This run uses the ASAP7 PDK with modified .lib files. The gates' delay, capacitance and power values were changed, so the results differ from those of the original ASAP7. The other PDK files (.lef, .gds, wire RC) are unchanged.

File: src/rtl/pmt_pkg.sv
// Shared types and defaults for the PMT bin UART transmitter.
package pmt_pkg;

  typedef enum logic [1:0] {IDLE, START, DATA, STOP} tx_state_t;

  localparam int unsigned CLK_HZ = 50_000_000;
  localparam int unsigned BAUD   = 115200;

  // Clocks per UART bit, rounded to the nearest integer.
  function automatic int unsigned calc_clks_per_bit(input int unsigned clk_hz,
                                                    input int unsigned baud);
    return (clk_hz + baud / 2) / baud;
  endfunction

endpackage

File: src/rtl/bin_fifo.sv
// Synchronous first-word-fall-through FIFO holding captured bin counts.
module bin_fifo #(
  parameter int unsigned WIDTH = 8,
  parameter int unsigned DEPTH = 16
) (
  input  logic                   clk,
  input  logic                   reset_n,
  input  logic                   push,
  input  logic                   pop,
  input  logic [WIDTH-1:0]       din,
  output logic [WIDTH-1:0]       dout,
  output logic                   full,
  output logic                   empty,
  output logic [$clog2(DEPTH):0] level
);

  localparam int unsigned AW = $clog2(DEPTH);

  logic [AW:0]      wr_ptr_q, rd_ptr_q;
  logic [WIDTH-1:0] mem [DEPTH];
  logic             do_push, do_pop;

  // A pop frees a slot at the same edge, so a push while full is still taken.
  assign do_pop  = pop & ~empty;
  assign do_push = push & (~full | do_pop);

  assign empty = (wr_ptr_q == rd_ptr_q);
  assign full  = (wr_ptr_q[AW] != rd_ptr_q[AW]) && (wr_ptr_q[AW-1:0] == rd_ptr_q[AW-1:0]);
  assign level = wr_ptr_q - rd_ptr_q;
  assign dout  = mem[rd_ptr_q[AW-1:0]];

  // Pointer update; extra MSB distinguishes full from empty.
  always_ff @(posedge clk or negedge reset_n) begin
    if (!reset_n) begin
      wr_ptr_q <= '0;
      rd_ptr_q <= '0;
    end else begin
      if (do_push) wr_ptr_q <= wr_ptr_q + 1'b1;
      if (do_pop)  rd_ptr_q <= rd_ptr_q + 1'b1;
    end
  end

  // Storage write; contents need no reset since pointers gate visibility.
  always_ff @(posedge clk) begin
    if (do_push) mem[wr_ptr_q[AW-1:0]] <= din;
  end

endmodule

File: src/rtl/pmt_bin_uart_tx.sv
// Captures bin counts into a FIFO and streams them as 8N1 UART bytes.
module pmt_bin_uart_tx
  import pmt_pkg::*;
#(
  parameter int unsigned CLKS_PER_BIT = calc_clks_per_bit(CLK_HZ, BAUD),
  parameter int unsigned FIFO_DEPTH   = 16
) (
  input  logic                        clk,
  input  logic                        reset_n,
  input  logic [7:0]                  bin_count,
  input  logic                        bin_strobe,
  input  logic                        enable,
  output logic                        uart_tx,
  output logic                        busy,
  output logic [$clog2(FIFO_DEPTH):0] fifo_level,
  output logic                        overflow,
  output logic [7:0]                  drop_count
);

  localparam int unsigned   CW        = $clog2(CLKS_PER_BIT);
  localparam logic [CW-1:0] BAUD_LAST = CW'(CLKS_PER_BIT - 1);

  logic       push, pop, drop;
  logic       fifo_full, fifo_empty;
  logic [7:0] fifo_dout;

  tx_state_t     state_q, state_d;
  logic [CW-1:0] baud_q, baud_d;
  logic [2:0]    bit_idx_q, bit_idx_d;
  logic [7:0]    shift_q, shift_d;
  logic          tx_q, tx_d;
  logic          baud_term;

  assign push      = bin_strobe & enable;
  assign drop      = push & fifo_full & ~pop;
  assign baud_term = (baud_q == BAUD_LAST);
  assign uart_tx   = tx_q;
  assign busy      = (state_q != IDLE);

  bin_fifo #(
    .WIDTH (8),
    .DEPTH (FIFO_DEPTH)
  ) u_fifo (
    .clk     (clk),
    .reset_n (reset_n),
    .push    (push),
    .pop     (pop),
    .din     (bin_count),
    .dout    (fifo_dout),
    .full    (fifo_full),
    .empty   (fifo_empty),
    .level   (fifo_level)
  );

  // Drop accounting: sticky flag and saturating counter.
  always_ff @(posedge clk or negedge reset_n) begin
    if (!reset_n) begin
      overflow   <= 1'b0;
      drop_count <= '0;
    end else if (drop) begin
      overflow <= 1'b1;
      if (drop_count != 8'hFF) drop_count <= drop_count + 8'd1;
    end
  end

  // Transmitter state; the line is registered so it never glitches.
  always_ff @(posedge clk or negedge reset_n) begin
    if (!reset_n) begin
      state_q   <= IDLE;
      baud_q    <= '0;
      bit_idx_q <= '0;
      shift_q   <= '0;
      tx_q      <= 1'b1;
    end else begin
      state_q   <= state_d;
      baud_q    <= baud_d;
      bit_idx_q <= bit_idx_d;
      shift_q   <= shift_d;
      tx_q      <= tx_d;
    end
  end

  // Next-state, FIFO pop and next line level.
  always_comb begin
    state_d   = state_q;
    baud_d    = baud_q;
    bit_idx_d = bit_idx_q;
    shift_d   = shift_q;
    pop       = 1'b0;
    tx_d      = 1'b1;

    unique case (state_q)
      IDLE: begin
        if (!fifo_empty) begin
          pop       = 1'b1;
          shift_d   = fifo_dout;
          baud_d    = '0;
          bit_idx_d = '0;
          state_d   = START;
        end
      end
      START: begin
        if (baud_term) begin
          baud_d  = '0;
          state_d = DATA;
        end else begin
          baud_d = baud_q + CW'(1);
        end
      end
      DATA: begin
        if (baud_term) begin
          baud_d  = '0;
          shift_d = {1'b0, shift_q[7:1]};
          if (bit_idx_q == 3'd7) state_d = STOP;
          else bit_idx_d = bit_idx_q + 3'd1;
        end else begin
          baud_d = baud_q + CW'(1);
        end
      end
      STOP: begin
        if (baud_term) begin
          baud_d  = '0;
          state_d = IDLE;
        end else begin
          baud_d = baud_q + CW'(1);
        end
      end
      default: state_d = IDLE;
    endcase

    // Line level for the state being entered; shift_d[0] is the next data bit.
    unique case (state_d)
      START:   tx_d = 1'b0;
      DATA:    tx_d = shift_d[0];
      default: tx_d = 1'b1;
    endcase
  end

endmodule

File: config.mk
export PLATFORM = asap7
export DESIGN_NAME = pmt_bin_uart_tx
export DESIGN_NICKNAME = d
export VERILOG_FILES = /design/src/rtl/pmt_pkg.sv /design/src/rtl/bin_fifo.sv /design/src/rtl/pmt_bin_uart_tx.sv
export SDC_FILE = /design/constraint.sdc
export NUM_CORES = 1
export LEC_CHECK = 0
export BUFFER_PORTS_ARGS = -buffer_cell BUFx2_ASAP7_75t_R
export CAP_MARGIN = 20
export CORE_MARGIN = 1
export CORE_UTILIZATION = 55
export CORNER = TC
export CTS_CLUSTER_DIAMETER = 10
export DETAILED_ROUTE_END_ITERATION = 8
export GPL_TIMING_DRIVEN = 0
export HOLD_SLACK_MARGIN = 2.0
export PLACE_DENSITY = 0.75
export SLEW_MARGIN = 20
export SYNTH_ARGS = -nofsm -noshare
export SYNTH_HDL_FRONTEND = slang
export SYNTH_SLANG_ARGS = --single-unit
export TC_NLDM_LIB_FILES = /design/modified/asap7sc7p5t_AO_RVT_TT_nldm_211120.lib /design/modified/asap7sc7p5t_INVBUF_RVT_TT_nldm_220122.lib /design/modified/asap7sc7p5t_OA_RVT_TT_nldm_211120.lib /design/modified/asap7sc7p5t_SIMPLE_RVT_TT_nldm_211120.lib /design/modified/asap7sc7p5t_SEQ_RVT_TT_nldm_220123.lib
export TNS_END_PERCENT = 30
File: constraint.sdc
# times in ps, capacitances in fF
create_clock -name clk -period 295 [get_ports clk]
set_input_delay 88.5 -clock clk [delete_from_list [all_inputs] [get_ports clk]]
set_output_delay 88.5 -clock clk [all_outputs]
set_load 5 [all_outputs]
File: asap7_excerpts/config.mk
# Excerpt of asap7/config.mk
# The design's config.mk overrides what is set with ?=.
export DONT_USE_CELLS          = *x1p*_ASAP7* *xp*_ASAP7*
export DONT_USE_CELLS          += SDF* ICG*
export PLACE_DENSITY ?= 0.60
export MIN_ROUTING_LAYER       ?= M2
export MIN_CLK_ROUTING_LAYER   ?= M4
export MAX_ROUTING_LAYER       ?= M7
File: asap7_excerpts/tech.lef
# Excerpt of asap7/lef/asap7_tech_1x_201209.lef
LAYER M1
  TYPE ROUTING ;
  DIRECTION VERTICAL ;
  PITCH 0.036 ;
  WIDTH 0.018 ;
END M1
LAYER M2
  TYPE ROUTING ;
  DIRECTION HORIZONTAL ;
  WIDTH 0.018 ;
  PITCH 0.045 0.036 ;
END M2
LAYER M3
  TYPE ROUTING ;
  DIRECTION VERTICAL ;
  PITCH 0.036 ;
  WIDTH 0.018 ;
END M3
LAYER M4
  TYPE ROUTING ;
  DIRECTION HORIZONTAL ;
  PITCH 0.048 ;
  WIDTH 0.024 ;
END M4
LAYER M5
  TYPE ROUTING ;
  DIRECTION VERTICAL ;
  PITCH 0.048 ;
  WIDTH 0.024 ;
END M5
LAYER M6
  TYPE ROUTING ;
  DIRECTION HORIZONTAL ;
  PITCH 0.064 ;
  WIDTH 0.032 ;
END M6
LAYER M7
  TYPE ROUTING ;
  DIRECTION VERTICAL ;
  PITCH 0.064 ;
  WIDTH 0.032 ;
  TYPE ROUTING ;
  DIRECTION VERTICAL ;
END M7
# Excerpt of asap7/lef/asap7sc7p5t_28_R_1x_220121a.lef
SITE asap7sc7p5t
  CLASS CORE ;
  SIZE 0.054 BY 0.270 ;
END asap7sc7p5t
File: asap7_excerpts/setRC.tcl
# Excerpt of asap7/setRC.tcl
# Resistance in kohm and capacitance in fF, per um of wire. Final timing uses extracted values instead.
set_layer_rc -layer M2 -resistance 4.62311E-02 -capacitance 1.84542E-01
set_layer_rc -layer M3 -resistance 3.63251E-02 -capacitance 1.53955E-01
set_layer_rc -layer M4 -resistance 2.03083E-02 -capacitance 1.89434E-01
set_layer_rc -layer M5 -resistance 1.93005E-02 -capacitance 1.71593E-01
set_layer_rc -layer M6 -resistance 1.18619E-02 -capacitance 1.76146E-01
set_layer_rc -layer M7 -resistance 1.25311E-02 -capacitance 1.47030E-01
set_wire_rc -signal -resistance 3.23151E-02 -capacitance 1.73323E-01
set_wire_rc -clock -resistance 5.13971E-02 -capacitance 1.44549E-01
File: asap7_excerpts/modified/cells.lib
/* Modified .lib (not the original ASAP7 values) */
/* Excerpt of the modified library that the flow read. Cells: for some kinds of gate, the type with
   the most instances after synthesis (run 1). It also covers part of the worst setup path after
   layout (run 1). Delay tables are given for some arcs of that path, cut to the rows and columns
   near its slews and loads. Of an arc's conditions, only those that set its delay on the path are
   kept. Further tables are examples, with their first few index points only. Units and nominal
   conditions, the same in each file, are given once. Everything else is left out. */
/* /design/modified/asap7sc7p5t_AO_RVT_TT_nldm_211120.lib (modified) */
library (asap7sc7p5t_AO_RVT_TT_nldm_211120) {
  delay_model : table_lookup;
  capacitive_load_unit (1,ff);
  leakage_power_unit : "1pW";
  time_unit : "1ps";
  voltage_unit : "1V";
  input_threshold_pct_fall : 50;
  input_threshold_pct_rise : 50;
  nom_voltage : 0.7;
  output_threshold_pct_fall : 50;
  output_threshold_pct_rise : 50;
  slew_lower_threshold_pct_fall : 10;
  slew_lower_threshold_pct_rise : 10;
  slew_upper_threshold_pct_fall : 90;
  slew_upper_threshold_pct_rise : 90;
  lu_table_template (delay_template_7x7_x1) {
    variable_1 : input_net_transition;
    variable_2 : total_output_net_capacitance;
  }
  cell (AO21x1_ASAP7_75t_R) {
    area : 0.08748;
    leakage_power () {
      value : 194.133;
    }
    pin (Y) {
      direction : output;
      function : "(A1 * A2) + (B)";
      timing () {
        related_pin : "A1";
        timing_sense : positive_unate;
        timing_type : combinational;
        cell_rise (delay_template_7x7_x1) {
          index_1 ("5, 10");
          index_2 ("0.72, 1.44");
          values ( \
            "15.9871, 19.1249", \
            "17.0494, 20.1857" \
          );
        }
      }
    }
    pin (A1) {
      direction : input;
      capacitance : 0.66167;
    }
    pin (A2) {
      direction : input;
      capacitance : 0.678324;
    }
    pin (B) {
      direction : input;
      capacitance : 0.679177;
    }
  }
}
/* /design/modified/asap7sc7p5t_INVBUF_RVT_TT_nldm_220122.lib (modified) */
library (asap7sc7p5t_INVBUF_RVT_TT_nldm_211120) {
  lu_table_template (delay_template_7x7_x1) {
    variable_1 : input_net_transition;
    variable_2 : total_output_net_capacitance;
  }
  cell (BUFx2_ASAP7_75t_R) {
    area : 0.0729;
    leakage_power () {
      value : 227.831;
    }
    pin (Y) {
      direction : output;
      function : "A";
    }
    pin (A) {
      direction : input;
      capacitance : 0.598392;
    }
  }
  cell (BUFx6f_ASAP7_75t_R) {
    area : 0.1458;
    pin (Y) {
      direction : output;
      function : "A";
      timing () {
        related_pin : "A";
        timing_sense : positive_unate;
        timing_type : combinational;
        cell_fall (delay_template_7x7_x1) {
          index_1 ("10, 20");
          index_2 ("2.88, 5.76, 11.52");
          values ( \
            "12.7338, 14.3541, 17.0666", \
            "15.3075, 16.9048, 19.6176" \
          );
        }
      }
    }
    pin (A) {
      direction : input;
      capacitance : 1.34721;
    }
  }
  cell (INVx1_ASAP7_75t_R) {
    area : 0.04374;
    leakage_power () {
      value : 141.71;
    }
    pin (Y) {
      direction : output;
      function : "!A";
      timing () {
        related_pin : "A";
        timing_sense : negative_unate;
        timing_type : combinational;
        cell_rise (delay_template_7x7_x1) {
          index_1 ("10, 20, 40");
          index_2 ("1.44, 2.88");
          values ( \
            "11.3836, 16.9666", \
            "14.9632, 20.7413", \
            "20.2846, 27.6714" \
          );
        }
      }
    }
    pin (A) {
      direction : input;
      capacitance : 0.812106;
    }
  }
}
/* /design/modified/asap7sc7p5t_OA_RVT_TT_nldm_211120.lib (modified) */
library (asap7sc7p5t_OA_RVT_TT_nldm_211120) {
  lu_table_template (delay_template_7x7_x1) {
    variable_1 : input_net_transition;
    variable_2 : total_output_net_capacitance;
  }
  power_lut_template (power_template_7x7_x1) {
    variable_1 : input_transition_time;
    variable_2 : total_output_net_capacitance;
  }
  cell (OA21x2_ASAP7_75t_R) {
    area : 0.10206;
    leakage_power () {
      value : 302.297;
    }
    pin (Y) {
      direction : output;
      function : "(A1 * B) + (A2 * B)";
      timing () {
        related_pin : "A1";
        timing_sense : positive_unate;
        timing_type : combinational;
        cell_rise (delay_template_7x7_x1) {
          index_1 ("5, 10");
          index_2 ("1.44, 2.88");
          values ( \
            "17.6693, 20.7587", \
            "18.9433, 22.0306" \
          );
        }
      }
      internal_power () {
        related_pin : "B";
        when : "(!A1 * A2)";
        rise_power (power_template_7x7_x1) {
          index_1 ("5, 10");
          index_2 ("1.44, 2.88");
          values ( \
            "0.0926813, 0.09716", \
            "0.0907054, 0.0950492" \
          );
        }
      }
    }
    pin (A1) {
      direction : input;
      capacitance : 0.804292;
    }
    pin (A2) {
      direction : input;
      capacitance : 0.848092;
    }
    pin (B) {
      direction : input;
      capacitance : 0.830348;
    }
  }
}
/* /design/modified/asap7sc7p5t_SIMPLE_RVT_TT_nldm_211120.lib (modified) */
library (asap7sc7p5t_SIMPLE_RVT_TT_nldm_211120) {
  lu_table_template (delay_template_7x7_x1) {
    variable_1 : input_net_transition;
    variable_2 : total_output_net_capacitance;
  }
  power_lut_template (power_template_7x7_x1) {
    variable_1 : input_transition_time;
    variable_2 : total_output_net_capacitance;
  }
  cell (AND2x4_ASAP7_75t_R) {
    area : 0.1458;
    pin (Y) {
      direction : output;
      function : "(A * B)";
      timing () {
        related_pin : "A";
        timing_sense : positive_unate;
        timing_type : combinational;
        cell_rise (delay_template_7x7_x1) {
          index_1 ("20, 40, 80");
          index_2 ("2.88, 5.76");
          values ( \
            "13.5238, 15.6754", \
            "15.7638, 17.9831", \
            "18.999, 21.2497" \
          );
        }
      }
    }
    pin (A) {
      direction : input;
      capacitance : 1.46263;
    }
    pin (B) {
      direction : input;
      capacitance : 1.41058;
    }
  }
  cell (AND3x1_ASAP7_75t_R) {
    area : 0.08748;
    leakage_power () {
      value : 141.064;
    }
    pin (Y) {
      direction : output;
      function : "(A * B * C)";
    }
    pin (A) {
      direction : input;
      capacitance : 0.84335;
    }
    pin (B) {
      direction : input;
      capacitance : 0.790811;
    }
    pin (C) {
      direction : input;
      capacitance : 0.789775;
    }
  }
  cell (FAx1_ASAP7_75t_R) {
    area : 0.20412;
    leakage_power () {
      value : 424.378;
    }
    pin (CON) {
      direction : output;
      function : "(!A * !B) + (!A * !CI) + (!B * !CI)";
      timing () {
        related_pin : "CI";
        timing_sense : negative_unate;
        timing_type : combinational;
        when : "(!A * B)";
        cell_rise (delay_template_7x7_x1) {
          index_1 ("10, 20, 40");
          index_2 ("0.72, 1.44, 2.88");
          values ( \
            "13.8499, 17.8555, 25.7426", \
            "15.9323, 19.9981, 27.8744", \
            "20.3431, 24.5529, 32.4329" \
          );
        }
      }
    }
    pin (SN) {
      direction : output;
      function : "(A * B * !CI) + (A * !B * CI) + (!A * B * CI) + (!A * !B * !CI)";
    }
    pin (A) {
      direction : input;
      capacitance : 2.15581;
    }
    pin (B) {
      direction : input;
      capacitance : 2.35612;
    }
    pin (CI) {
      direction : input;
      capacitance : 1.76346;
    }
  }
  cell (NAND2x1_ASAP7_75t_R) {
    area : 0.08748;
    leakage_power () {
      value : 220.79;
    }
    pin (Y) {
      direction : output;
      function : "(!A) + (!B)";
      timing () {
        related_pin : "A";
        timing_sense : negative_unate;
        timing_type : combinational;
        cell_rise (delay_template_7x7_x1) {
          index_1 ("5, 10");
          index_2 ("0.72, 1.44, 2.88");
          values ( \
            "8.19791, 10.5396, 15.107", \
            "9.55307, 11.9717, 16.5238" \
          );
        }
      }
      internal_power () {
        related_pin : "B";
        rise_power (power_template_7x7_x1) {
          index_1 ("5, 10");
          index_2 ("0.72, 1.44, 2.88");
          values ( \
            "0.164811, 0.171367, 0.176677", \
            "0.158327, 0.163464, 0.169405" \
          );
        }
      }
    }
    pin (A) {
      direction : input;
      capacitance : 1.25753;
    }
    pin (B) {
      direction : input;
      capacitance : 1.25772;
    }
  }
  cell (NOR2x1_ASAP7_75t_R) {
    area : 0.08748;
    leakage_power () {
      value : 188.744;
    }
    pin (Y) {
      direction : output;
      function : "(!A * !B)";
      timing () {
        related_pin : "A";
        timing_sense : negative_unate;
        timing_type : combinational;
        cell_rise (delay_template_7x7_x1) {
          index_1 ("5, 10, 20");
          index_2 ("0.72, 1.44");
          values ( \
            "7.31197, 9.52236", \
            "8.49657, 10.7244", \
            "10.3774, 12.8564" \
          );
        }
      }
    }
    pin (A) {
      direction : input;
      capacitance : 1.26171;
    }
    pin (B) {
      direction : input;
      capacitance : 1.28165;
    }
  }
  cell (OR3x1_ASAP7_75t_R) {
    area : 0.08748;
    leakage_power () {
      value : 245.978;
    }
    pin (Y) {
      direction : output;
      function : "(A) + (B) + (C)";
      timing () {
        related_pin : "A";
        timing_sense : positive_unate;
        timing_type : combinational;
        cell_rise (delay_template_7x7_x1) {
          index_1 ("5, 10");
          index_2 ("0.72, 1.44");
          values ( \
            "9.44634, 11.6191", \
            "10.6361, 12.8048" \
          );
        }
      }
    }
    pin (A) {
      direction : input;
      capacitance : 0.851773;
    }
    pin (B) {
      direction : input;
      capacitance : 0.796409;
    }
    pin (C) {
      direction : input;
      capacitance : 0.796821;
    }
  }
  cell (TIEHIx1_ASAP7_75t_R) {
    area : 0.04374;
    leakage_power () {
      value : 2.04302;
    }
    pin (H) {
      direction : output;
      function : "1";
    }
  }
  cell (XNOR2x2_ASAP7_75t_R) {
    area : 0.16038;
    leakage_power () {
      value : 636.285;
    }
    pin (Y) {
      direction : output;
      function : "(A * B) + (!A * !B)";
      timing () {
        related_pin : "B";
        timing_sense : negative_unate;
        timing_type : combinational;
        when : "!A";
        cell_fall (delay_template_7x7_x1) {
          index_1 ("10, 20, 40");
          index_2 ("1.44, 2.88");
          values ( \
            "32.4079, 35.7026", \
            "34.7968, 38.1135", \
            "38.3672, 41.6796" \
          );
        }
      }
    }
    pin (A) {
      direction : input;
      capacitance : 1.13801;
    }
    pin (B) {
      direction : input;
      capacitance : 1.10021;
    }
  }
}
/* /design/modified/asap7sc7p5t_SEQ_RVT_TT_nldm_220123.lib (modified) */
library (asap7sc7p5t_SEQ_RVT_TT_nldm_220123) {
  lu_table_template (delay_template_7x7) {
    variable_1 : input_net_transition;
    variable_2 : total_output_net_capacitance;
  }
  power_lut_template (passive_power_template_7x1) {
    variable_1 : input_transition_time;
  }
  cell (DFFASRHQNx1_ASAP7_75t_R) {
    area : 0.37908;
    pin (QN) {
      direction : output;
      function : "IQN";
      timing () {
        related_pin : "CLK";
        timing_sense : non_unate;
        timing_type : rising_edge;
        cell_fall (delay_template_7x7) {
          index_1 ("5, 10, 20, 40");
          index_2 ("1.44, 2.88, 5.76, 11.52");
          values ( \
            "50.5757, 58.478, 70.1614, 88.9662", \
            "52.0764, 59.9825, 71.6658, 90.4748", \
            "54.9987, 62.9064, 74.5918, 93.4023", \
            "59.9273, 67.8373, 79.5262, 98.35" \
          );
        }
      }
    }
    pin (CLK) {
      direction : input;
      capacitance : 0.620285;
    }
    pin (D) {
      direction : input;
      capacitance : 0.75265;
    }
    pin (RESETN) {
      direction : input;
      capacitance : 0.991319;
    }
    pin (SETN) {
      direction : input;
      capacitance : 1.44646;
    }
    ff (IQN,IQNN) {
      clear : "!SETN";
      clocked_on : "CLK";
      next_state : "!D";
      preset : "!RESETN";
    }
  }
  cell (DFFHQNx1_ASAP7_75t_R) {
    area : 0.2916;
    leakage_power () {
      value : 532.99;
    }
    pin (QN) {
      direction : output;
      function : "IQN";
    }
    pin (CLK) {
      direction : input;
      capacitance : 0.636146;
      internal_power () {
        when : "(!D * !QN)";
        fall_power (passive_power_template_7x1) {
          index_1 ("5, 10");
          values ( \
            "0.550884, 0.547589" \
          );
        }
      }
    }
    pin (D) {
      direction : input;
      capacitance : 0.748821;
    }
    ff (IQN,IQNN) {
      clocked_on : "CLK";
      next_state : "!D";
    }
  }
}
(results with the modified .lib)
Word-level counts from Yosys, hierarchy flattened
Memory sizes are Yosys's and may differ from the RTL's.
Index checks and enable logic that the tools add are counted.
{"block": "word_totals", "regBits": 42, "ram_bits": 128, "in_bits": 12, "output_inout_bits": 16, "word_cells": 69, "mem_count": 1}
{"block": "classes", "n_addsub": 6, "eq_ne": 14, "muxes": 21, "bitwise": 9, "reduce_logical": 8}
{"memory": "u_fifo.mem", "words": 16, "width": 8, "read_ports": 1, "rd_clocked_by_memory_dff": 0, "wr": 1, "line_no": "bin_fifo.sv:20", "text": "logic [WIDTH-1:0] mem [DEPTH];"}
{"op": "9-bit 2-to-1 mux", "n": 2}
{"op": "9-bit one-hot mux with 2 select lines", "n": 1}
{"op": "8-bit 2-to-1 mux", "n": 2}
{"op": "8-bit one-hot mux with 2 select lines", "n": 1}
{"op": "5-bit by 1-bit adder with 5-bit output (second input constant)", "n": 2}
{"op": "2-bit 2-to-1 mux", "n": 5}
{"op": "9-bit by 1-bit adder with 9-bit output (second input constant)", "n": 1}
{"op": "9-bit == test (second input constant)", "n": 1}
{"op": "3-bit 2-to-1 mux", "n": 3}
{"op": "8-bit by 1-bit adder with 8-bit output (second input constant)", "n": 1}
{"op": "8-bit != test (second input constant)", "n": 1}
{"op": "2-bit one-hot mux with 4 select lines", "n": 1}
{"op": "2-bit == test (second input constant)", "n": 3}
{"op": "2-bit != test (second input constant)", "n": 3}
{"op": "3-bit one-hot mux with 2 select lines", "n": 1}
{"op": "1-bit AND", "n": 5}
{"op": "5-bit == test", "n": 1}
{"op": "5-bit subtractor", "n": 1}
{"op": "2-bit by 1-bit == test with 1-bit output (second input constant)", "n": 2}
{"op": "4-bit == test", "n": 1}
{"op": "1-bit 2-to-1 mux", "n": 4}
{"op": "4-bit AND reduction", "n": 1}
{"op": "2-bit nonzero test", "n": 2}
{"op": "3-bit by 1-bit adder with 3-bit output (second input constant)", "n": 1}
{"op": "10 further kinds", "n": 12}

Logic depth before layout (Yosys ltp)
Gate-level depths: netlist (run 1).
{"block": "depth", "ltp_word": 8, "ltp_mapped": 10, "ltp_nobuf": 7}

By module
From an unflattened synthesis (run 1), not the netlist that was laid out.
{"block": "hier_totals", "hier_cells": 951, "area_unflattened_um2": 127.400}
{"mod": "bin_fifo", "instances": 1, "cells_per_inst": 776, "area_per_inst_um2": 102.614, "seq_area_each_um2": 41.116}
{"mod": "pmt_bin_uart_tx", "instances": 1, "cells_per_inst": 175, "area_per_inst_um2": 24.786, "seq_area_each_um2": 12.131}

Worst setup path before layout (run 1)
Ideal clock, no wire load.
{"block": "synth_path", "kind": "register -> output", "from": "register u_fifo.rd_ptr_q[1]", "to": "output fifo_level[2]", "arrival_time_ps": 237.2, "required_ps": 206.5, "setup_slack_ps": -30.7, "stages_incl_launch_ff": 7, "n_path_buf": 2, "cell_sequence": "DFFASRHQNx1 -> BUFx2 -> INVx1 -> BUFx2 -> FAx1 -> INVx1 -> FAx1"}
{"block": "synth_via", "elab_chain_cells": 1}
{"item": "from (decl)", "line_no": "bin_fifo.sv:19", "text": "logic [AW:0] wr_ptr_q, rd_ptr_q;"}
{"item": "from (signal assigned)", "line_no": "bin_fifo.sv:39", "text": "if (do_pop) rd_ptr_q <= rd_ptr_q + 1'b1;"}
{"item": "5-bit subtractor", "line_no": "bin_fifo.sv:29", "text": "assign level = wr_ptr_q - rd_ptr_q;"}
{"item": "to (decl)", "line_no": "pmt_bin_uart_tx.sv:15", "text": "output logic [$clog2(FIFO_DEPTH):0] fifo_level,"}
Every way passes these cells.

Worst setup path in the final report (run 1)
{"block": "layout_path", "from": "register u_fifo.rd_ptr_q[0]", "to": "output fifo_level[4]"}
The elaborated chain is that of the path after synthesis.

Cells and area after synthesis (run 1), for the excerpt's cell types
{"cell": "NAND2x1", "n": 177, "total_area_um2": 15.484}
{"cell": "DFFHQNx1", "n": 128, "total_area_um2": 37.325}
{"cell": "OA21x2", "n": 117, "total_area_um2": 11.941}
{"cell": "INVx1", "n": 114, "total_area_um2": 4.986}
{"cell": "BUFx2", "n": 60, "total_area_um2": 4.374}
{"cell": "AO21x1", "n": 43, "total_area_um2": 3.762}
{"cell": "DFFASRHQNx1", "n": 42, "total_area_um2": 15.921}
{"cell": "OR3x1", "n": 36, "total_area_um2": 3.149}
{"cell": "AND3x1", "n": 33, "total_area_um2": 2.887}
{"cell": "XNOR2x2", "n": 15, "total_area_um2": 2.406}
{"cell": "NOR2x1", "n": 9, "total_area_um2": 0.787}
{"cell": "FAx1", "n": 3, "total_area_um2": 0.612}
{"cell": "BUFx6f", "n": 2, "total_area_um2": 0.292}
{"cell": "AND2x4", "n": 1, "total_area_um2": 0.146}
{"cell": "TIEHIx1", "n": 1, "total_area_um2": 0.044}
{"cell": "other types (22)", "n": 182, "total_area_um2": 21.549}
{"cell": "total", "n": 963, "total_area_um2": 125.665}

Cell delays on the worst setup path of the routed design (run 1)
With extracted wires. A load is pins plus wire; the timer also models wire resistance, so a delay can differ from the table's value at that load.
{"block": "layout_path_start", "kind": "register -> output", "launch_clock_arrival_ps": 62.8}
{"cell": "DFFASRHQNx1", "arc": "CLK to QN", "edge_in_out": "rise to fall", "input_wire_delay_ps": 0.0, "input_transition_ps": 13.5, "fanout": 2, "output_load_fF": 3.22, "cell_delay_ps": 62.2}
{"cell": "INVx2", "arc": "A to Y", "edge_in_out": "fall to rise", "input_wire_delay_ps": 0.5, "input_transition_ps": 35.8, "fanout": 3, "output_load_fF": 4.14, "cell_delay_ps": 21.5}
{"cell": "AND2x4", "arc": "A to Y", "edge_in_out": "rise to rise", "input_wire_delay_ps": 0.9, "input_transition_ps": 27.2, "fanout": 1, "output_load_fF": 1.80, "cell_delay_ps": 13.5}
{"cell": "FAx1", "arc": "CI to CON", "edge_in_out": "rise to fall", "input_wire_delay_ps": 0.1, "input_transition_ps": 5.7, "fanout": 1, "output_load_fF": 0.84, "cell_delay_ps": 10.4}
{"cell": "INVx1", "arc": "A to Y", "edge_in_out": "fall to rise", "input_wire_delay_ps": 0.0, "input_transition_ps": 19.8, "fanout": 1, "output_load_fF": 2.29, "cell_delay_ps": 18.2}
{"cell": "FAx1", "arc": "A to CON", "edge_in_out": "rise to fall", "input_wire_delay_ps": 0.2, "input_transition_ps": 24.4, "fanout": 1, "output_load_fF": 1.81, "cell_delay_ps": 18.0}
{"cell": "FAx1", "arc": "CI to CON", "edge_in_out": "fall to rise", "input_wire_delay_ps": 0.1, "input_transition_ps": 28.6, "fanout": 1, "output_load_fF": 1.19, "cell_delay_ps": 20.5}
{"cell": "XNOR2x2", "arc": "B to Y", "edge_in_out": "rise to fall", "input_wire_delay_ps": 0.1, "input_transition_ps": 31.7, "fanout": 1, "output_load_fF": 1.41, "cell_delay_ps": 36.8}
{"cell": "BUFx6f", "arc": "A to Y", "edge_in_out": "fall to fall", "input_wire_delay_ps": 0.1, "input_transition_ps": 11.0, "fanout": 1, "output_load_fF": 5.16, "cell_delay_ps": 14.0}
{"block": "layout_path_end", "arrival_time_ps": 280.4, "required_ps": 206.5, "setup_slack_ps": -73.9}

(results with the modified .lib)
==> results.txt, run 1 <==
* Violated checks: setup timing
* Critical path startpoint category: flip-flop
- Once detailed placement completed, the half-perimeter wirelength came to approximately 1900 um.
* Reg-to-reg slack, setup: 3 ps
* Worst EP required: 207 ps
- Cell-internal power: 1830 uW
- Library cells used by synthesis: 37
- The smallest clock period supported by the final layout is computed as 369 ps.
* Global-route wire length before repair: 4080 um
- Compared with the post-synthesis result, the final layout area differs by 12.0%.
- Hold bufs inserted after CTS: 0
* Flip-flop and latch count after synthesis: 170
* Clk slew on worst S/H paths: 15 ps
* Area of all placed cells without fillers: between 100 and 150 um2
- Fill cells in the final layout number roughly 1,200.
- The count of endpoints failing hold in the final timing report came to 0.
- The floorplan step defined a die boundary enclosing 293 um2.
- Hold timing on the final database bottoms out at a slack of 48.0 ps.
- Proportion of total power due to net switching: 43.9%
- Of the total power, registers draw 42.9%.
- Dominant cell by count in the synthesized netlist: NAND2x1
- Summed over all instances, the cell type with the most area after synthesis is DFFHQNx1.
- For the worst flop-to-flop path, the logic depth is 8.
* Average footprint of a synthesized cell: 0.130 um2
- Row cnt: 55
- Setup repair after global routing missed its margin: yes
* Switching power: between 1000 and 1500 uW
- Number of buffers on the longest clock path: 2
* Placer congestion estimate: between 0.5 and 0.6
- Post-route M2 wirelength: 1020 um
* Multi-input gate area in the final layout: 61.1 um2
- Headroom to the max-slew limit came out at 42.4%.
- Data arrival time of the critical path: 280 ps
* Maximum number of pins on one net before global-route repair: 43
* CTS H-tree lvls: 4
* M4 wire length: 280 um
- The commonest cells after synthesis are NAND2x1, DFFHQNx1, OA21x2, INVx1, OA211x2.
- Share of synthesized area occupied by flip-flops and latches: 42.4%
- The final route contains just under 9,000 vias.
- Fraction of synthesized cell area taken by the top area cell type: between 20% and 30%
- The min-delay analysis places its worst path in the category in2async.
- Width of the die: 17.1 um
* Clock tree from TritonCTS: built
- Counting flops with an async set or reset pin after synthesis yields a share of 24.7%.
- CP endpoint kind: output port
* Worst reg2reg endpoint: u_fifo.mem[10][7]
* Main area contributors after synthesis: DFFHQNx1, DFFASRHQNx1, NAND2x1, OA21x2, OA211x2
- Maximum fanout along the worst path: 3
- Among all flip-flop cells after synthesis, the most frequent one is DFFHQNx1.
- The critical path in this run is classified as reg2out.
- The cell count after synthesis came out at about 960.
- Via density per instance: 7.55
* Crit-path most repeated cell: FAx1
- In this run the tool buffered the top-level ports with 19 buffer cells.
- After detailed routing, the number of remaining DRC violations is 0.
* Period Utilization, post-route: 125%
- Leakage dissipation: 0.245 uW
- Combinational logic is responsible for 39.5% of the overall power.
- Number of sinks driven by the clock tree: 170
- In this run the count of I/O pins placed on the die edge is 28.
* Vias in the first global route: 7,740
- The total overflow left after global routing is 0.
- For this run, the number of Yosys warnings is 1.
- Start of the worst register-to-register path: u_fifo.wr_ptr_q[2]
* Post-synthesis instance area: between 100 and 150 um2
- The core region is 224 um2.
* Post-DR wirelength/cell: 2.23 um
* Max-cap violation count: 0
* Antenna viol nets, final: 0
- Per report_power, the clock group accounts for 17.5% of the total.
- The worst-case IR drop observed on VDD is 9.60 mV.
- Height of the die: about 17 um
- The largest single stage delay on the critical path is 62 ps.
* Ratio of cells with drive above 1 in the final layout: 36.5%
* Max Transition Viols Final: 0
- DP Area: 132 um2
* GRT Overall Usage: 10.9%
- Traced cell by cell, the critical path runs through INVx2 -> AND2x4 -> FAx1 -> INVx1 -> FAx1 -> FAx1 -> XNOR2x2 -> BUFx6f.
- For the pin with the worst max-slew slack, the measured transition is 184 ps.
- Setup TNS after final layout: -185 ps
- Between clock sinks in the finished design, the worst skew comes to about 6.4 ps.
* Place WS: -42.0 ps
* Net count, final: approximately 1,100
* Maximum clock frequency: 2710 MHz
- Starting density of the core: 56.2%
* Total setup violations reported at the end of the flow: 4
- In the post-route analysis, the smallest setup slack over all paths is -73.9 ps.
- Area taken by flip-flops and latches: between 50 and 60 um2
- CTS Buf Count: 17
- Number of antenna diodes: 0
- Power per standard cell area: ~23,000 nW/um2
* Detailed router's first-iteration violation count: 257
* Clock insertion delay at the later pin of the skew report: roughly 65 ps
- The largest individual stage delay along the critical path comes from the cell DFFASRHQNx1.
- Initial DRT Pass Iterations: 4
- Post-Route WL: 2640 um
- Run status: finished with violations
* M3 Routed Length: 1300 um
- Cell at the root of the clock tree: BUFx4
==> worst max path at each step <==
stage	startpoint	slack (ps)	cells after the start	end
final	u_fifo.rd_ptr_q[0]	-74	8	fifo_level[4]
after global placement	u_fifo.rd_ptr_q[1]	-40	9	fifo_level[4]
after CTS	u_fifo.rd_ptr_q[0]	-82	9	fifo_level[4]
after floorplan	u_fifo.rd_ptr_q[0]	-16	6	fifo_level[2]
after detailed placement	u_fifo.rd_ptr_q[1]	-42	9	fifo_level[4]
after global routing	u_fifo.rd_ptr_q[0]	-83	8	fifo_level[4]
==> metrics by stage <==
step	cells	power [uW]	util (%)
after CTS	1169	3240	62.2
after global placement	1133	2650	59.1
after global routing	1181	3370	62.9
after detailed placement	1133	2660	59.1
after floorplan	1004	2490	-
final	1181	3270	62.9
==> logic make-up (layout without fill, tap and decap cells) <==
group	Yosys count	in the layout	share of synthesized area, %
other	1	42	0.0348
adder cells (fa/ha/maj)	3	3	0.487
XOR/XNOR	22	22	2.85
buffers and inverters	196	263	9.11
flip-flops	170	170	42.4
AO/OA/AOI/OAI	267	267	23.3
AND/OR/NAND/NOR	304	304	21.9
==> sequential cells by signal (all words and copies together) (netlist names) <==
signal / count
bit_idx_q: 3
overflow: 1
baud_q: 9
drop_count: 8
state_q: 2
u_fifo.rd_ptr_q: 5
uart_tx: 1
shift_q: 8
u_fifo.wr_ptr_q: 5
u_fifo.mem: 128
==> critical path: cells and delay by family (launching register included) <==
kind	cells	cell delay, ps
xor gates and xnor gates	1	37
DFF	1	62
adders and majority gates	3	49
buffers and inverters	3	54
and+or+nand+nor	1	13
==> placed cells by master, fill, tap and decap left out, types with 8 or more instances in the layout <==
cell | netlist | final
TIEHIx1 | 1 | 42
DFFHQNx1 | 128 | 128
OR5x1 | 12 | 12
OA211x2 | 70 | 70
AND4x1 | 10 | 10
BUFx10 | 0 | 16
OA33x2 | 9 | 9
INVx1 | 114 | 111
OAI21x1 | 10 | 10
DFFASRHQNx1 | 42 | 42
BUFx3 | 17 | 37
AO21x1 | 43 | 43
OA21x2 | 117 | 117
AND2x2 | 10 | 9
BUFx2 | 60 | 69
OR3x1 | 36 | 36
XNOR2x2 | 15 | 15
NOR2x1 | 9 | 8
NAND2x1 | 177 | 176
BUFx6f | 2 | 8
AND3x1 | 33 | 33
==> power by group through the flow <==
stage	clock network, uW	registers, uW	logic, uW
2_1_floorplan	0	1400	1090
6_report	573	1400	1290
4_1_cts	574	1400	1260
3_3_place_gp	0	1420	1230
5_1_grt	594	1420	1350
3_5_place_dp	0	1420	1240
==> repair_timing <==
action                                  4_1_cts  5_1_grt
pin swaps                                     4        4
endpoints found under the setup margin       10       63
setup buffers                                 4       15
gates resized for setup                      12       16
==> area by class of cell <==
cell class,count,share of cell area [%]
flip-flops and latches,170,37.8
well taps,110,2.28
clock buffers,22,3.52
tie cells,42,1.31
plain buffers,78,4.71
multi-input cells,596,43.4
repair buffers,38,2.30
clock inverters,10,0.943
inverters,115,3.66
==> layer usage <==
layer  track usage [%]  share of wire (%)
M3                21.8                 49
M4                2.06                 11
M6                   0                  0
M5                2.06                1.4
M2                27.2                 39
M7                   0                  0
Note: power is estimated with default switching activity, not from simulation.
==> inputs of run 2 (changes only) <==
Settings changed: CORE_UTILIZATION 55 to 45, PLACE_DENSITY 0.75 to 0.63.
(results with the modified .lib)
==> run 2 against run 1 <==
  * The run still ends with setup timing unresolved
  * Combinational power barely moved
  * Power down 0.39%
  * Flip-flop and latch count stayed put
  * Critical path type unchanged
==> results.txt, run 2 (synthesis results as in run 1) <==
* Peak supply drop: about 12 mV
- Period Utilization, post-route: 124%
- The HPWL after detailed placement is 1960 um.
- The H-tree was split into 4 levels.
- Most common cell after layout, fill and taps aside: NAND2x1
- Cells fill 51.6% of the core in the end.
- The floorplan has slightly above 60 rows.
* I/O pin count: 28
- Maximum number of pins on one net before global-route repair: 43
* Slew at the pin closest to its max-slew limit: between 150 and 200 ps
* CP endpoint kind: output port
- Measured against its own limit, the worst slew margin works out to 43.1%.
- The first routing iteration left approximately 150 violations.
* Buffers and inverters on the worst path: 3
* Area of the core region: 274 um2
* Violated checks: setup timing
- Max-cap violation count: 0
- Leakage dissipation: 0.247 uW
- The max-slew violation count came to 0.
- STA puts the critical path data required time at 207 ps.
* Critical path startpoint category: flip-flop
- Width of the die: about 19 um
- Post-layout power: 3250 uW
- Counting stages on the worst path, the most repeated cell is FAx1.
- For this design the ratio of total power to cell area is 23,000 nW/um2.
- Hold bufs inserted after CTS: 0
- Port buffering added 19 buffers.
* Crit. path cell count: 8
- The clock reaches the later pin of the worst-skew pair after around 66 ps.
* Final worst setup slack: -70.8 ps
- Number of buffers on the longest clock path: 2
- At the end of routability-driven placement, the weighted congestion stood at 0.571.
* Part of the total power dissipated in the clock network: 17.4%
- Cell at the root of the clock tree: BUFx4
- Signed area change from the synthesized netlist to the final layout: 12.5%
* Leading cell types in the layout, fill and taps excluded: NAND2x1, DFFHQNx1, OA21x2, INVx1, OA211x2
- Clock tree from TritonCTS: built
- Depth of the worst hold-timing path: 1
- The final route contains 8,790 vias.
- Clk slew on worst S/H paths: between 10 and 15 ps
- In the routed design, unresolved DRC markers number 0.
- Cell-internal power: 1800 uW
- For this design, the slowest cell found on the critical path is DFFASRHQNx1.
- Static timing analysis puts the maximum clock frequency at 2730 MHz.
- GRT Overall Usage: a little under a tenth
- CP Class: reg2out
* Cells along the critical path: INVx2 -> AND2x4 -> FAx1 -> INVx1 -> FAx1 -> FAx1 -> XNOR2x2 -> BUFx6f
- The register with the most flip-flops in the layout has about 130 of them.
- Run status: finished with violations
* Post-DR wirelength/cell: 2.30 um
- Post-Route WL: around 2800 um
* Antenna viol nets, final: 0
* Fraction of power consumed by sequential logic: 43.0%
- Maximum cell stage delay along the critical path: 60 ps
- Total setup violations reported at the end of the flow: 3
- The finished cells cover 141 um2.
* Global-route wire length before repair: approximately 4200 um
- Buffers inserted during clock tree synthesis total 17.
- In this run the power spent charging and discharging nets is roughly 1500 uW.
- For this run the aggregate overflow at the end of global routing stands at 0.
- The path class of the tightest hold or removal check is reg2reg.
- CTS saw 170 sinks.
- The routed design could run at a clock period as short as 366 ps.
- Via density per instance: between 7 and 8
* Combinational share of power: 39.6%
* Number of antenna diodes: 0
- Cell family contributing the most delay on the critical path: flip-flops
- Height of the die: between 15 and 20 um
* Net count, final: 1,079
* Starting density of the core: between 40% and 50%
* Maximum fanout along the worst path: 3
- Length in cells of the worst reg-to-reg path: 9
* Die Outline Area: 350 um2
- Skew final: 6.05 ps
- Data arrival time of the critical path: 277 ps
- DP Area: 133 um2
- The number of global-route vias before repair was 7,552.
- The count of endpoints failing hold in the final timing report is 0.
- Proportion of total power due to net switching: between 40% and 50%
- Setup repair after global routing missed its margin: yes
* Ratio of cells with drive above 1 in the final layout: 36.9%
* Initial DRT Pass Iterations: 4
run 2: layer usage:
layer,GRT usage (%),wire length (um)
M2,24.9,1200
M4,1.83,210
M3,18.5,1320
M5,1.77,31
M6,0,0
M7,0,0
run 2: worst reg2reg max path, delay by kind of cell, from the launching register on:
family	cells	stage delay, ps
flops	1	63
simple gates	2	51
compound gates	1	32
buf+inv	4	68
xor+xnor	2	67
run 2: through the flow:
stage               worst slack, ps  setup TNS (ps)  hold slack [ps]  std cells
floorplan                     -16.4           -44.4             48.4       1004
global placement              -40.4            -146             50.0       1145
detailed placement            -41.3            -152             50.0       1145
CTS                           -81.5            -214             49.9       1179
global route                  -84.4            -245             49.9       1199
finish                        -70.8            -172             49.5       1199
run 2: worst paths after layout:
kind,end,from,slack [ps]
max,fifo_level[4],u_fifo.rd_ptr_q[0],-71
max reg2reg,u_fifo.wr_ptr_q[4],u_fifo.wr_ptr_q[1],1
min reg2reg,overflow,overflow,50
min in group asynchronous,drop_count[5],reset_n,50
min,overflow,overflow,50
max in group asynchronous,uart_tx,reset_n,159
run 2: power groups by stage:
stage	registers [uW]	clock network (uW)	logic (uW)
floorplan	1400	0	1090
global placement	1420	0	1240
detailed placement	1420	0	1240
CTS	1400	571	1260
global route	1420	590	1350
finish	1400	567	1290
run 2: what timing repair did:
| action | 4_1_cts | 5_1_grt |
|---|---|---|
| gates cloned | 0 | 1 |
| resized for setup | 12 | 22 |
| pin swaps | 3 | 8 |
| endpoints found under the setup margin | 5 | 73 |
| endpoints found under the hold margin | 0 | 0 |
| setup buffers | 3 | 20 |
run 2: cell type report:
class	count	area, um2
buffer	79	6.74
clock inverter	12	1.90
fill	1429	133
multi-input combinational	596	61.1
clock buffer	20	4.23
inverter	115	5.19
tap	122	3.56
timing repair buffer	43	3.66
sequential	170	53.2
tie	42	1.84
==> inputs of run 3 (changes only) <==
Settings changed: CORE_ASPECT_RATIO from default to 1.2.
(results with the modified .lib)
==> run 3 against run 2 <==
  * The run still ends with setup timing unresolved
  * Via count shrank 1.6%
  * Count of clock-buffer cells in the layout up 1
  * Non-clock buffer count shrank 12
  * First-iteration DRC count is 19% higher
  * Utilization is 0.72 points lower
  * Cell count is the same
  * Maximum frequency shrank 2.4%
  * Sequential power hardly changed
  * Combinational power about the same
  * Worst setup slack lost 9.0 ps
  * Critical path depth grew 1
  * Global-route usage decreased by 0.070 points
  * Largest power group unchanged
==> results.txt, run 3 (synthesis results as in run 1) <==
* Run status: finished with violations
- The checks that failed: setup timing.
- Measured along the x axis, the die boundary spans 17.3 um.
* Total vias in the final route: 8,652
* Vias in the first global route: 7,767
* Initial DRT Pass Iterations: 4
* Net count, final: 1,067
* Worst hold path type: reg2reg
* Leading cell types in the layout, fill and taps excluded: NAND2x1, DFFHQNx1, OA21x2, INVx1, BUFx2
- Largest register FFs: around 130
* Placer congestion estimate: 0.562
* End point of the critical path: fifo_level[4]
- The max-slew violation count is 0.
* Length in cells of the worst reg-to-reg path: 7
- Antenna viol nets, final: 0
- After global routing the overflow that remains totals 0.
* Slew at the pin closest to its max-slew limit: 182 ps
- Summing all multi-input logic gate instances after layout gives 61.1 um2.
* CTS H-tree lvls: 4
- Worst reg2reg endpoint: u_fifo.mem[13][0]
- The critical path in this run is classified as reg2out.
- Signed area change from the synthesized netlist to the final layout: 11.6%
- During I/O placement, the number of pins put on the boundary was 28.
* Hold_ws: 49.6 ps
* Maximum clock frequency: 2670 MHz
- Via density per instance: between 7 and 8
- Post-DR wirelength/cell: about 2.3 um
- In this run the register-to-register setup slack is 6 ps.
- The worst path uses 127% of the clock period.
- Across the VDD grid, the largest voltage drop is 6.97 mV.
- Max-cap violation count: 0
- Final critical path time including I/O delays and setup: 375 ps
* Maximum fanout along the worst path: 2
- Area taken by flip-flops and latches: between 50 and 60 um2
- Startpoint of the worst setup timing path: u_fifo.rd_ptr_q[0]
* CP endpoint kind: output port
- Dividing total power by cell area gives a power density of 23,100 nW/um2.
- Number of buffers on the longest clock path: 2
* Setup TNS after final layout: -206 ps
- STA puts the critical path data arrival time at 286 ps.
* Residual DRC count: 0
* Cell at the root of the clock tree: BUFx4
- The worst setup path is launched from a flip-flop.
* Row cnt: 67
- Start of the worst register-to-register path: u_fifo.wr_ptr_q[2]
- The library cell used most frequently in the layout, excluding fill and tap cells, is NAND2x1.
- Final Hold Vio Count: 0
* Starting density of the core: 45.6%
* GRT Overall Usage: 9.52%
* Worst EP required: 207 ps
* Skew final: ~5.8 ps
* Clk slew on worst S/H paths: around 14 ps
- The repair_antennas step left the layout with diodes totalling 0.
- TritonCTS built the clock tree.
* Global-route wire length before repair: 4170 um
* Leakage dissipation: 0.242 uW
- Entering global routing, the biggest net connects 43 pins.
- Die Outline Area: 350 um2
- CTS Buf Count: 17
- Setup repair after global routing could not meet its margin everywhere.
- Total setup violations reported at the end of the flow: 5
- Number of inserted filler cells in the final layout: about 1,500
* # port buffers: 19
* Post-Route WL: approximately 2700 um
- Final worst setup slack: -79.8 ps
- Counting every sink on the clock net gives 170.
* Half-perimeter wire length of the detailed placement result: 1990 um
- Max-slew headroom: about 43%
- Final core utilization: 50.9%
* Area of the core region: 275 um2
- Clock latency on the worst-skew pair, taken at its later pin, is 65 ps.
- Detailed router's first-iteration violation count: between 150 and 200
* Ratio of cells with drive above 1 in the final layout: 36.2%
- Height of the die: about 20 um
[run 3: cell types whose count changed in the layout (fill, tap and decap cells not counted), moves of 2 or more]
cell | before | now
INVx6 | 3 | 1
BUFx4f | 4 | 2
BUFx3 | 43 | 28
BUFx2 | 67 | 72
CKINVDCx5p33 | 2 | 0
BUFx6f | 7 | 9
[run 3: layout make-up]
| type | instances | area share (%) |
|---|---|---|
| plain buffers | 78 | 4.70 |
| tie cells | 42 | 1.31 |
| well taps | 134 | 2.79 |
| flip-flops and latches | 170 | 38.0 |
| multi-input cells | 596 | 43.6 |
| clock inverters | 11 | 0.873 |
| clock buffers | 21 | 3.23 |
| inverters | 115 | 3.68 |
| repair buffers | 32 | 1.87 |
[run 3: how the worst min path moves through the flow]
stage / startpoint / end / slack [ps] / cells after the start
finish: overflow / overflow / 50 / 1
global route: overflow / overflow / 51 / 1
CTS: overflow / overflow / 50 / 1
detailed placement: overflow / overflow / 50 / 1
global placement: overflow / overflow / 50 / 1
floorplan: overflow / overflow / 48 / 1
[run 3: through the flow]
stage          power [uW]  worst slack [ps]  instance area [um2]  instances
2_1_floorplan        2490             -16.4                  128       1004
3_3_place_gp         2660             -40.8                  133       1157
3_5_place_dp         2660             -41.4                  133       1157
4_1_cts              3220             -83.9                  139       1191
5_1_grt              3340             -92.3                  140       1199
6_report             3230             -79.8                  140       1199
[run 3: repair_timing]
action / in CTS / in global routing
hold buffers: 0 / 0
cloned: 0 / 1
resized for setup: 13 / 13
setup buffers: 3 / 9
setup endpoints to repair: 16 / 66
endpoints found under the hold margin: 0 / 0
pin swaps: 4 / 2
[run 3: where the power goes]
group          switching (uW)  internal (uW)
clock network             345            211
registers                 261           1140
logic                     821            454
total                    1430           1810
[run 3: metal layers]
metal | global-route usage, % | wire length [um] | up-vias | share of wire [%]
M7 | 0 | 0 | - | 0
M6 | 0 | 0 | 0 | 0
M5 | 2.17 | 53 | 0 | 1.9
M4 | 2.02 | 183 | 35 | 6.7
M3 | 19.8 | 1380 | 393 | 50
M2 | 22.2 | 1120 | 4863 | 41
M1 | - | - | 3361 | -
[run 3: worst max-delay path, stage by stage, from the launching register on]
cell and delay, ps:
DFFASRHQNx1 56, INVx1 21, BUFx6f 16, AND2x4 11, FAx1 10, INVx1 17
FAx1 19, FAx1 21, XNOR2x2 37, BUFx6f 14
